[src/rtl/econet_handshake_ctrl.sv]
// econet_handshake_ctrl: Econet four-way handshake (scout/ACK/data/ACK) with per-wait-state timeout.
// Optional broadcast acceptance in IDLE is enabled by defining ECONET_BROADCAST_EN.
module econet_handshake_ctrl #(
  parameter int TIMEOUT_CYCLES = 16384,
  parameter int TMR_W = 15
) (
  input  logic        econet_clk,
  input  logic        valid_rst,
  input  logic        rx_frame_valid,
  input  logic [15:0] rx_src,
  input  logic [15:0] rx_dst,
  input  logic [7:0]  rx_ctrl,
  input  logic [7:0]  rx_port,
  input  logic [7:0]  listen_port,
  input  logic        listen_any,
  output logic        tx_req,
  output logic [15:0] tx_dest,
  input  logic        tx_done,
  output logic        rx_inhibit,
  output logic        xfer_done,
  output logic        xfer_abort,
  output logic [15:0] xfer_src,
  output logic [7:0]  xfer_ctrl,
  output logic [7:0]  xfer_port,
  output logic        bcast_rx,
  output logic        busy,
  output logic [2:0]  state
);
  typedef enum logic [2:0] {
    IDLE      = 3'd0,
    SCOUT_ACK = 3'd1,
    WAIT_DATA = 3'd2,
    DATA_ACK  = 3'd3,
    WAIT_TX   = 3'd4,
    WAIT_TX2  = 3'd5
  } state_t;
  state_t cur, nxt;
  logic [TMR_W-1:0] timer, timer_nxt;
  logic tx_req_nxt, done_nxt, abort_nxt, bcast_nxt, latch;
  logic port_ok, is_bcast, waiting, expired;
  assign port_ok  = rx_port != 8'd0 && (listen_any || rx_port == listen_port);
  assign is_bcast = rx_dst == 16'hFFFF;
  assign waiting  = cur == WAIT_TX || cur == WAIT_DATA || cur == WAIT_TX2;
  assign expired  = timer == TMR_W'(TIMEOUT_CYCLES - 1);
  always_comb begin
    nxt        = cur;
    tx_req_nxt = 1'b0;
    done_nxt   = 1'b0;
    abort_nxt  = 1'b0;
    bcast_nxt  = 1'b0;
    latch      = 1'b0;
    unique case (cur)
      IDLE: if (rx_frame_valid && port_ok) begin
`ifdef ECONET_BROADCAST_EN
        latch     = 1'b1;
        bcast_nxt = is_bcast;
        nxt       = is_bcast ? IDLE : SCOUT_ACK;
`else
        latch = !is_bcast;
        nxt   = is_bcast ? IDLE : SCOUT_ACK;
`endif
      end
      SCOUT_ACK: begin
        tx_req_nxt = 1'b1;
        nxt        = WAIT_TX;
      end
      DATA_ACK: begin
        tx_req_nxt = 1'b1;
        nxt        = WAIT_TX2;
      end
      WAIT_TX: begin
        nxt       = tx_done ? WAIT_DATA : expired ? IDLE : WAIT_TX;
        abort_nxt = !tx_done && expired;
      end
      WAIT_DATA: begin
        nxt       = (rx_frame_valid && rx_src == xfer_src) ? DATA_ACK : expired ? IDLE : WAIT_DATA;
        abort_nxt = !(rx_frame_valid && rx_src == xfer_src) && expired;
      end
      WAIT_TX2: begin
        nxt       = (tx_done || expired) ? IDLE : WAIT_TX2;
        done_nxt  = tx_done;
        abort_nxt = !tx_done && expired;
      end
      default: nxt = IDLE;
    endcase
    // timer restarts on every state entry and only runs while waiting
    timer_nxt = (nxt != cur || !waiting) ? '0 : timer + 1'b1;
  end
  always_ff @(posedge econet_clk or posedge valid_rst) begin
    if (valid_rst) begin
      cur        <= IDLE;
      timer      <= '0;
      tx_req     <= 1'b0;
      tx_dest    <= '0;
      rx_inhibit <= 1'b0;
      xfer_done  <= 1'b0;
      xfer_abort <= 1'b0;
      xfer_src   <= '0;
      xfer_ctrl  <= '0;
      xfer_port  <= '0;
      bcast_rx   <= 1'b0;
      busy       <= 1'b0;
      state      <= 3'd0;
    end else begin
      cur        <= nxt;
      timer      <= timer_nxt;
      tx_req     <= tx_req_nxt;
      rx_inhibit <= nxt != IDLE && nxt != WAIT_DATA;
      xfer_done  <= done_nxt;
      xfer_abort <= abort_nxt;
      bcast_rx   <= bcast_nxt;
      busy       <= nxt != IDLE;
      state      <= nxt;
      if (tx_req_nxt) tx_dest <= xfer_src;
      if (latch) begin
        xfer_src  <= rx_src;
        xfer_ctrl <= rx_ctrl;
        xfer_port <= rx_port;
      end
    end
  end
endmodule

[config.mk]
export PLATFORM = asap7
export DESIGN_NAME = econet_handshake_ctrl
export DESIGN_NICKNAME = d
export VERILOG_FILES = /design/src/rtl/econet_handshake_ctrl.sv
export SDC_FILE = /design/constraint.sdc
export NUM_CORES = 1
export LEC_CHECK = 0
export ABC_AREA = 1
export BUFFER_PORTS_ARGS = -buffer_cell BUFx2_ASAP7_75t_R
export CORE_ASPECT_RATIO = 0.6
export CORE_MARGIN = 1
export CORE_UTILIZATION = 50
export CORNER = TC
export CTS_BUF_LIST = BUFx16f_ASAP7_75t_R
export DETAILED_ROUTE_END_ITERATION = 10
export PLACE_DENSITY = 0.84
export SLEW_MARGIN = 10
export SYNTH_ARGS = -nofsm -noshare
export SYNTH_HDL_FRONTEND = slang
export SYNTH_SLANG_ARGS = --single-unit
[constraint.sdc]
# times in ps, capacitances in fF
create_clock -name econet_clk -period 410 [get_ports econet_clk]
set_input_delay 41 -clock econet_clk [delete_from_list [all_inputs] [get_ports econet_clk]]
set_output_delay 41 -clock econet_clk [all_outputs]
set_load 2 [all_outputs]
=== Word-level counts from Yosys, hierarchy flattened ===
Cells that the tools add are included.

* Reduce and logical (&&, ||, !) cells: 20
* $add $sub $neg: 1
* Eq/ne operators: 11
* Multiplexer cells: 14

{| class="wikitable"
|+ Operators by type and width
! kind !! count
|-
| $pmux 3 s6 || 1
|-
| $eq 16x16->1 || 1
|-
| $eq 16x16->1 const B || 1
|-
| $add 15x1->15 const B || 1
|-
| $eq 15x14->1 const B || 1
|-
| $mux 15 || 1
|-
| $mux 3 || 4
|-
| $eq 8x8->1 || 1
|-
| $reduce_bool 8->1 || 1
|-
| $eq 3x2->1 const B || 2
|-
| $eq 3x3->1 const B || 2
|-
| $logic_and 1x1->1 || 6
|-
| $logic_or 1x1->1 || 5
|-
| $mux 1 || 5
|-
| $logic_not 1->1 || 4
|-
| $mux 2 || 2
|-
| $reduce_or 2->1 || 2
|-
| $eq 3x1->1 const B || 1
|-
| $logic_not 3->1 || 1
|-
| $ne 3x2->1 const B || 1
|-
| $ne 3x3->1 || 1
|-
| $reduce_bool 3->1 || 1
|-
| $pmux 1 s2 || 1
|}

* Word-level logic and storage cells: 57
* Register bits after elaboration: 71
* Input bits: 61

=== Logic depth before layout (Yosys ltp) ===
Gate-level depths: netlist of run 1.

* Depth in word-level cells: 9
* Mapped depth: 10
* Mapped depth without buffers: 8

=== Worst setup path before layout of run 1 ===
Ideal clock, no wire load.

* Kind: register -> register
* Start point: register timer[0]
* End point: register timer[14]
* Arrival time: 266.1 ps
* Required time: 382.5 ps
* Path slack: 116.4 ps
* Stages on the path, launching flop included: 8
* Path buffers: 0
* Setup time: 27.5 ps
* Cells stage by stage: DFFASRHQNx1 > NOR3x1 > NAND3x1 > NOR2x1 > NAND2x1 > NOR2x1 > XOR2x2 > NOR3x1

* Cells in the longest elaborated chain, start to end: 7

{| class="wikitable"
|+ RTL lines
! item !! line !! text
|-
| start: declaration || 38 || <nowiki>logic [TMR_W-1:0] timer, timer_nxt;</nowiki>
|-
| start signal: assignment || 106 || <nowiki>timer <= timer_nxt;</nowiki>
|-
| $eq 15x14->1 || 44 || <nowiki>assign expired = timer == TMR_W'(TIMEOUT_CYCLES - 1);</nowiki>
|-
| $mux 2 (tied with other cells) (2 in series) || 76 || <nowiki>nxt = (rx_frame_valid && rx_src == xfer_src) ? DATA_ACK : expired ? IDLE : WAIT_DATA;</nowiki>
|-
| $pmux 3 s6 || 52 || <nowiki>unique case (cur)</nowiki>
|-
| $ne 3x3->1 || 87 || <nowiki>timer_nxt = (nxt != cur || !waiting) ? '0 : timer + 1'b1;</nowiki>
|-
| $logic_or 1x1->1 || 87 ||
|-
| $mux 15 (*) || 87 ||
|-
| via timer_nxt[14] || 38 ||
|}

The timed path passes the listed nets; every way through them passes the cells marked *.
A chain may end at the register's enable or synchronous reset.

=== Worst setup path after layout of run 1 ===
* Start point: register cur[2]
* End point: register timer[0]

* Cells in the longest elaborated chain, start to end: 6

{| class="wikitable"
|+ RTL lines
! item !! line !! text
|-
| start: declaration || 37 || <nowiki>state_t cur, nxt;</nowiki>
|-
| start signal: assignment || 105 || <nowiki>cur <= nxt;</nowiki>
|-
| branches (longest 4 deep; another with $pmux 3 s6) || - ||
|-
| $logic_or 1x1->1 (*) || 87 ||
|-
| $mux 15 (*) || 87 ||
|-
| via timer_nxt[0] || 38 ||
|}

Mark *: on every way through the listed nets, which the timed path passes.

==> results of run 1 <==
-- power breakdown --
part / internal, mW / leakage (nW) / switching (mW)
Combinational: 0.250 / 35.9 / 0.314
Clock: 0.158 / 5.27 / 0.0980
Sequential: 0.280 / 11.4 / 0.0602
-- metal layers --
metal / vias up / part of all wire (%)
M2: 2403 / 39
M5: 0 / 4.1
M1: 1699 / -
M7: - / 0
M3: 297 / 44
M6: 0 / 0
M4: 65 / 13
-- cells in the final DEF, fill, tap and decap left out, types with 18 or more instances in the layout --
| cell type | count |
|---|---|
| AO21x1 | 48 |
| DFFASRHQNx1 | 71 |
| TIEHIx1 | 71 |
| INVx1 | 81 |
| BUFx2 | 116 |
| XNOR2x2 | 18 |
| NOR2x1 | 64 |
| AND2x2 | 33 |
| NAND2x1 | 35 |
| NOR3x1 | 21 |
-- flip-flops by register name, indices dropped and copies added (netlist names) --
signal	count
xfer_ctrl	8
xfer_abort	1
timer	15
busy	1
xfer_src	16
tx_dest	16
cur	3
xfer_done	1
rx_inhibit	1
tx_req	1
xfer_port	8
-- logic make-up (layout without fill, tap and decap cells) --
logic type | Yosys count | in the layout
AO/OA/AOI/OAI | 74 | 74
flip-flops | 71 | 71
AND/OR/NAND/NOR | 176 | 176
buffers and inverters | 100 | 221
XOR/XNOR | 36 | 36
other | 2 | 72
-- cell usage after synthesis (5+ instances only) --
cell	n
XOR2x2	17
NOR3x1	21
BUFx2	5
AOI22x1	6
XNOR2x2	18
DFFASRHQNx1	71
AO21x1	48
BUFx3	6
OAI21x1	9
AND2x2	33
AND3x1	10
AOI21x1	5
NOR2x1	64
INVx1	82
NAND2x1	35
-- per-stage QoR --
stage,cell area (sq um),utilization [%]
2_1_floorplan,66.4,-
3_3_place_gp,75.5,62.4
3_5_place_dp,75.5,62.4
4_1_cts,79.0,65.2
5_1_grt,79.0,65.2
6_report,79.0,65.2
-- worst max path at each step --
| stage | to | cells after the start | slack [ps] |
|---|---|---|---|
| 6_report | timer[0] | 8 | 47 |
| 5_1_grt | timer[0] | 8 | 34 |
| 4_1_cts | timer[0] | 8 | 51 |
| 3_5_place_dp | timer[0] | 8 | 52 |
| 3_3_place_gp | timer[0] | 8 | 57 |
| 2_1_floorplan | timer[14] | 7 | 116 |
-- area by class of cell --
cell class | instances | area share (%)
tie cells | 72 | 3.99
clock buffers | 9 | 3.65
multi-input cells | 286 | 39.2
repair buffers | 121 | 11.3
well taps | 62 | 2.29
inverters | 84 | 4.71
clock inverters | 7 | 0.738
flip-flops and latches | 71 | 34.1
==> qor.yml, run 1 <==
status: "finished, final reports clean"
synth.avg_cell_area_sq_um: 0.138
hold_viol: 0
peakVddDrop_uv: 5240
vias: 4464
grt_pass1_vias: 4274
firstDrtPassIters: 4
min_period_over_period_pct: 88.5
rr_worst_depth: 8
wl_um: 1270
path_cells: "NAND2x2 > NOR3x1 > OAI21x1 > AOI21x1 > OAI21x1 > BUFx3 > NAND3x2 > NOR3x1"
antenna_cells: 0
viasPerCell: 6.27
layout.nets: 706
synth_ff_type: "DFFASRHQNx1"
postCtsSetupBuffers: 0
final_layout_size_suffix_gt1_share_pct: 33.4
reg2reg_to: "timer[0]"
maxClockFrequency_mhz: 2760
synth_comb_area_leader: "simple AND/OR/NAND/NOR gates"
dp_cells: 696
grt_use_total_pct: 8.98
synth_top_area_share_pct: 42.5
grt_first_pass_wirelength_um: 2030
crit_type: "reg2reg"
yosysWarnings: 1
crit_fanout: 38
drt_iter0_drc: 98
stdcell_count: 712
synth_area_leaders: "DFFASRHQNx1 42%, NOR2x1 8.8%, AO21x1 6.6%, INVx1 5.7%, NOR3x1 5.3%"
crit_required_ps: 446
htreeDepth: 3
clockBufferDepth: 2
coreArea_sq_um: 121
gp_congestion: 0.564
syn-instance-count: 459
dr_wl_m4_um: 162
cts_resized: 0
hold_path_depth: 2
wirelength_m2_um: 503
dp_slack_ps: 52.3
cpPeakStageDelay_ps: 89
yosys.area_share.simple_pct: 28.0
numCtsBuffers: 9
fin_worst_skew_ps: 3.60
die_y_um: 10.7
synth_area_sq_um: 63.4
hold_class: "in2reg"
synth_cell_types: 31
crit_buf_inv: 1
p_per_area_nw_per_um2: 14700
ys_async_sr_fraction_pct: 100
drc: 0
cts.root.buffer_cell: "BUFx16f"
synthXorXnorAreaFrac_pct: 9.14
grt.busiest_layer: "M2"
period_minus_slack_ps: 363
max_slew_margin_pct: 35.6
tightest_slew_ps: 206
endpoint_kind: "register"
cap_viol_max_count: 0
multiInputGateArea_sq_um: 31.0
ys_seq_area_share_pct: 42.5
arrival_ps: 398
grtUsagem2_pct: 21.1
grt_util_m4_pct: 4.28
tritoncts: "built"
wl_per_cell_um: 1.79
die_w_um: 16.5
synth-compound-area-share_pct: 11.8
dieArea_sq_um: 177
slowest_stage: "DFFASRHQNx1"
clkSinkCount: 71
worst_slack_ps: 47.4
fin_setup_tns_ps: 0
num_rows: 31
rsz0062_at_grt: "no"
fillers: 628
hold_end: "xfer_ctrl[2]"
power_mw: 1.16
io_pins: 118
clkTransAtPathRegs_ps: 11
cpLargestDelayFamily: "simple AND/OR/NAND/NOR gates"
wl_m3_um: 556
r2r-start: "cur[2]"
setup_viol: 0
power_leakage_nw: 52.5
ant_nets: 0
grt_overflow_total: 0
whs_ps: 14.9
m3_usage_pct: 16.0
synth_largest_area_cell: "DFFASRHQNx1"
grt_start_max_net_pins: 39
synth-seq-cells: 71
hold_buffers: 0
port-buffer-count: 116
place_hpwl_um: 994
synthToLayoutAreaGrowth_pct: 24.7
slew_viol_final: 0
r2r_slack_ps: 47
crit_start: "cur[2]"
synth_fa_ha_area_share_pct: 0
floorplan.initialDensity_pct: 52.3
min_from: "rx_ctrl[2]"
clk_latency_ps: 47
register_area_sq_um: 26.9
cp-start-kind: "register"
Power figures use the tool's default switching activity.
==> inputs of run 2 (changes only) <==
- PLACE_DENSITY: 0.84 -> 0.76
==> run 2 against run 1 <==
- clock power is 2% lower
- register-to-register slack better by 12 ps
- clock skew up 1.3 ps
- first-iteration DRC count shrank 14%
- utilization down 0.11 points
- largest cell class unchanged
- largest power group unchanged
==> qor.yml, run 2 (synthesis gave the netlist of run 1 again) <==
grt_pass1_vias: 4261  # was 4274
numCtsBuffers: 9  # unchanged
fin_util_pct: 65.1  # was 65.2%
slew_viol_final: 0  # unchanged
place_hpwl_um: 990  # was 994 um
cp-start-kind: "register"  # unchanged
hold_viol: 0  # unchanged
layout.nets: 706  # unchanged
reg.largest.list: "tx_dest x16, xfer_src x16, timer x15"  # unchanged
postCtsSetupBuffers: 0  # unchanged
grt_first_pass_wirelength_um: 2020  # was 2030 um
tritoncts: "built"  # unchanged
fillers: 634  # was 628
cts_resized: 0  # unchanged
floorplan.initialDensity_pct: 52.3  # unchanged
rsz0062_at_grt: "no"  # unchanged
crit_required_ps: 446  # about the same
setup_viol: 0  # unchanged
clockBufferDepth: 2  # unchanged
wirelength_m2_um: 535  # was 503 um
stdcell_count: 712  # unchanged
layout.cells.most_common_list: "116 x BUFx2, 81 x INVx1, 71 x DFFASRHQNx1, 71 x TIEHIx1, 64 x NOR2x1"  # unchanged
cap_viol_max_count: 0  # unchanged
drt_iter0_drc: 84  # was 98
die_y_um: 10.7  # unchanged
clkSinkCount: 71  # unchanged
hold_class: "in2reg"  # unchanged
clkTransAtPathRegs_ps: 12  # was 11 ps
endpoint_kind: "register"  # unchanged
status: "finished, final reports clean"  # unchanged
firstDrtPassIters: 4  # unchanged
wl_per_cell_um: 1.79  # about the same
wl_m3_um: 540  # was 556 um
die_w_um: 16.5  # unchanged
worst_slack_ps: 59.5  # was 47.4 ps
antenna_cells: 0  # unchanged
place_area_sq_um: 75.5  # about the same
grt_use_total_pct: 8.93  # was 8.98%
coreArea_sq_um: 121  # unchanged
crit_fanout: 38  # unchanged
max_slew_margin_pct: 32.4  # was 35.6%
htreeDepth: 3  # unchanged
slowest_stage: "DFFASRHQNx1"  # unchanged
ant_nets: 0  # unchanged
dp_cells: 696  # unchanged
dr_wl_m4_um: 129  # was 162 um
gp_congestion: 0.583  # was 0.564
p_per_area_nw_per_um2: 14600  # was 14700 nW/um^2
viasPerCell: 6.19  # was 6.27
grt_start_max_net_pins: 72  # was 39
final_layout_size_suffix_gt1_share_pct: 33.4  # unchanged
fin_worst_skew_ps: 4.95  # was 3.60 ps
wl_um: 1280  # was 1270 um
crit_type: "reg2reg"  # unchanged
maxClockFrequency_mhz: 2850  # was 2760 MHz
synthToLayoutAreaGrowth_pct: 24.5  # was 24.7%
arrival_ps: 386  # was 398 ps
num_rows: 31  # unchanged
dieArea_sq_um: 177  # unchanged
dp_slack_ps: 57.0  # was 52.3 ps
power_leakage_nw: 52.3  # was 52.5 nW
tightest_slew_ps: 216  # was 206 ps
drc: 0  # unchanged
min_period_over_period_pct: 85.5  # was 88.5%
peakVddDrop_uv: 4540  # was 5240 uV
clk_latency_ps: 48  # was 47 ps
io_pins: 118  # unchanged
hold_buffers: 0  # unchanged
power_mw: 1.15  # was 1.16 mW
path_cells: "NAND2x2 > NOR3x1 > OAI21x1 > AOI21x1 > OAI21x1 > BUFx3 > NAND3x2 > NOR3x1"  # unchanged
final_common_cell: "BUFx2"  # unchanged
whs_ps: 14.5  # was 14.9 ps
cpPeakStageDelay_ps: 89  # about the same
port-buffer-count: 116  # unchanged
fin_setup_tns_ps: 0  # unchanged
period_minus_slack_ps: 350  # was 363 ps
vias: 4410  # was 4464
grt_overflow_total: 0  # unchanged
cts.root.buffer_cell: "BUFx16f"  # unchanged
finalInstanceArea_sq_um: 78.9  # was 79.0 sq um
-- run 2: changes by cell type in the layout (fill, tap and decap cells not counted) --
cell and change:
INVx2 +3, INVx3 -3, BUFx6f -1, BUFx3 +1, INVx4 +2, INVx5 -2
-- run 2: worst paths after layout --
path                                 start            to  slack, ps  depth (start not counted)
worst max register to register      cur[2]      timer[0]         60                          8
max in group asynchronous        valid_rst    tx_dest[2]        303                          3
worst min-delay path            rx_ctrl[4]  xfer_ctrl[4]         15                          2
worst min register to register   timer[14]    xfer_abort         75                          1
worst max-delay path                cur[2]      timer[0]         60                          8
min in group asynchronous        valid_rst  xfer_ctrl[1]         54                          3
-- run 2: per-layer routing --
layer	vias to the layer above	GRT usage, %	share of wire (%)
M1	1699	-	-
M2	2366	21.4	42
M3	268	15.7	42
M4	75	3.69	10
M5	2	3.23	5.5
M6	0	0	0
M7	-	0	0
-- run 2: power breakdown --
part	internal (mW)	switching (mW)	total [mW]
combinational	0.250	0.313	0.563
sequential	0.280	0.0599	0.340
clock	0.156	0.0934	0.250
total	0.687	0.466	1.15
-- run 2: worst max-delay path, delay by kind of cell, from the launching register on --
kind / cells / cell delay [ps]
AO/OA/AOI/OAI: 3 / 47
buffers and inverters: 1 / 45
flip-flops: 1 / 89
AND/OR/NAND/NOR: 4 / 153
-- run 2: final cells by class --
| class | instances | area [sq um] | share of cell area [%] |
|---|---|---|---|
| Sequential cell | 71 | 26.9 | 34.1 |
| Tap cell | 62 | 1.81 | 2.29 |
| Clock inverter | 7 | 0.510 | 0.647 |
| Timing Repair Buffer | 121 | 8.89 | 11.3 |
| Clock buffer | 9 | 2.89 | 3.66 |
| Inverter | 84 | 3.72 | 4.71 |
| Tie cell | 72 | 3.15 | 3.99 |
| Multi-Input combinational cell | 286 | 31.0 | 39.3 |
==> inputs of run 3 (changes only) <==
- ABC_CLOCK_PERIOD_IN_PS: not set -> 448
- MAX_ROUTING_LAYER: not set -> M5
- clock period: 410 -> 448 ps (I/O delays scaled with it)
==> run 3 against run 2 <==
- power fell by 8.4%
- first-iteration DRC count grew 26%
- register-to-register slack better by 24 ps
- clock-buffer cell count is the same
- critical path type unchanged
==> qor.yml, run 3 (synthesis gave the netlist of run 1 again) <==
period_minus_slack_ps: 365  # was 350 ps
r2r_slack_ps: 83  # was 60 ps
grt_pass1_vias: 4144  # was 4261
finalInstanceArea_sq_um: 78.9  # about the same
fin_setup_tns_ps: 0  # unchanged
rsz0062_at_grt: "no"  # unchanged
slowest_stage: "DFFASRHQNx1"  # unchanged
tightest_slew_ps: 226  # was 216 ps
m3_usage_pct: 15.4  # was 15.7%
peakVddDrop_uv: 5000  # was 4540 uV
antenna_cells: 0  # unchanged
grtUsagem2_pct: 22.0  # was 21.4%
crit_type: "reg2reg"  # unchanged
tritoncts: "built"  # unchanged
dr_wl_m4_um: 141  # was 129 um
max_slew_margin_pct: 29.2  # was 32.4%
drc: 0  # unchanged
grt_overflow_total: 0  # unchanged
reg.largest.list: "tx_dest x16, xfer_src x16, timer x15"  # unchanged
clockBufferDepth: 2  # unchanged
slew_viol_final: 0  # unchanged
clkSinkCount: 71  # unchanged
io_pins: 118  # unchanged
grt_util_m4_pct: 3.89  # was 3.69%
synthToLayoutAreaGrowth_pct: 24.5  # about the same
gp_congestion: 0.618  # was 0.583
viasPerCell: 6.12  # was 6.19
grt_first_pass_wirelength_um: 2030  # was 2020 um
grt_use_total_pct: 11.7  # was 8.93%
cts.root.buffer_cell: "BUFx16f"  # unchanged
dieArea_sq_um: 177  # unchanged
grt_start_max_net_pins: 72  # unchanged
htreeDepth: 3  # unchanged
die_w_um: 16.5  # unchanged
hold_path_depth: 2  # unchanged
wl_um: 1260  # was 1280 um
clk_latency_ps: 48  # about the same
cpPeakStageDelay_ps: 98  # was 89 ps
worst_slack_ps: 83.1  # was 59.5 ps
endpoint_kind: "register"  # unchanged
rr_worst_depth: 8  # unchanged
hold_class: "in2reg"  # unchanged
drt_iter0_drc: 106  # was 84
status: "finished, final reports clean"  # unchanged
wirelength_m2_um: 533  # was 535 um
cpLargestDelayFamily: "simple AND/OR/NAND/NOR gates"  # unchanged
final_layout_size_suffix_gt1_share_pct: 33.2  # was 33.4%
coreArea_sq_um: 121  # unchanged
hold_viol: 0  # unchanged
wl_per_cell_um: 1.78  # was 1.79 um
dp_slack_ps: 81.1  # was 57.0 ps
cp-start-kind: "register"  # unchanged
place_hpwl_um: 980  # was 990 um
path_cells: "NAND2x2 > NOR3x1 > OAI21x1 > AOI21x1 > OAI21x1 > BUFx3 > NAND3x2 > NOR3x1"  # unchanged
p_per_area_nw_per_um2: 13400  # was 14600 nW/um^2
hold_buffers: 0  # unchanged
cts_resized: 0  # unchanged
vias: 4357  # was 4410
power_leakage_nw: 52.3  # about the same
fin_worst_skew_ps: 3.94  # was 4.95 ps
cap_viol_max_count: 0  # unchanged
place_area_sq_um: 75.5  # unchanged
fin_util_pct: 65.1  # about the same
ant_nets: 0  # unchanged
setup_viol: 0  # unchanged
clkTransAtPathRegs_ps: 11  # was 12 ps
min_period_over_period_pct: 81.4  # was 85.5%
crit_fanout: 38  # unchanged
arrival_ps: 402  # was 386 ps
firstDrtPassIters: 3  # was 4
grt.busiest_layer: "M2"  # unchanged
num_rows: 31  # unchanged
maxClockFrequency_mhz: 2740  # was 2850 MHz
port-buffer-count: 116  # unchanged
numCtsBuffers: 9  # unchanged
layout.nets: 706  # unchanged
final_common_cell: "BUFx2"  # unchanged
wl_m3_um: 523  # was 540 um
crit_buf_inv: 1  # unchanged
cp.depth: 8  # unchanged
die_y_um: 10.7  # unchanged
layout.cells.most_common_list: "116 x BUFx2, 82 x INVx1, 71 x DFFASRHQNx1, 71 x TIEHIx1, 64 x NOR2x1"  # was 116 x BUFx2, 81 x INVx1, 71 x DFFASRHQNx1, 71 x TIEHIx1, 64 x NOR2x1
floorplan.initialDensity_pct: 52.3  # unchanged
crit_required_ps: 485  # was 446 ps
postCtsSetupBuffers: 0  # unchanged
run 3: metal layers:
| layer | part of all wire (%) | vias to the layer above |
|---|---|---|
| M7 | 0 | - |
| M6 | 0 | 0 |
| M5 | 5.2 | 0 |
| M4 | 11 | 83 |
| M3 | 41 | 279 |
| M2 | 42 | 2297 |
| M1 | - | 1698 |
run 3: report_power, final:
group          total, mW  leakage [nW]  internal (mW)  switching (mW)
clock network      0.228          5.12          0.143          0.0852
registers          0.314          11.4          0.257          0.0573
logic              0.513          35.8          0.230           0.283
total               1.06          52.3          0.630           0.426
run 3: through the flow:
stage	total power, mW	hold WS [ps]	std cells
5_1_grt	1.10	17.4	712
2_1_floorplan	0.728	47.8	529
4_1_cts	1.06	17.4	712
3_3_place_gp	0.825	69.5	696
6_report	1.06	19.1	712
3_5_place_dp	0.832	69.8	696
run 3: layout make-up:
type | instances | area [sq um]
Fill cell | 663 | 42.3
Multi-Input combinational cell | 286 | 31.0
Sequential cell | 71 | 26.9
Timing Repair Buffer | 121 | 8.89
Inverter | 84 | 3.72
Tie cell | 72 | 3.15
Clock buffer | 9 | 2.89
Tap cell | 62 | 1.81
Clock inverter | 7 | 0.496
run 3: final timing paths:
kind / from / to
min reg2reg: timer[14] / xfer_abort
min in group asynchronous: valid_rst / xfer_ctrl[1]
max reg2reg: cur[0] / timer[6]
max: cur[0] / timer[6]
max in group asynchronous: valid_rst / xfer_src[13]
min: rx_ctrl[7] / xfer_ctrl[7]
run 3: worst register-to-register path, delay by kind of cell, from the launching register on:
kind                   cells  stage delay, ps
and+or+nand+nor            4             161
DFF                        1              98
buffers and inverters      1              50
AOI/OAI and AO/OA          3              46
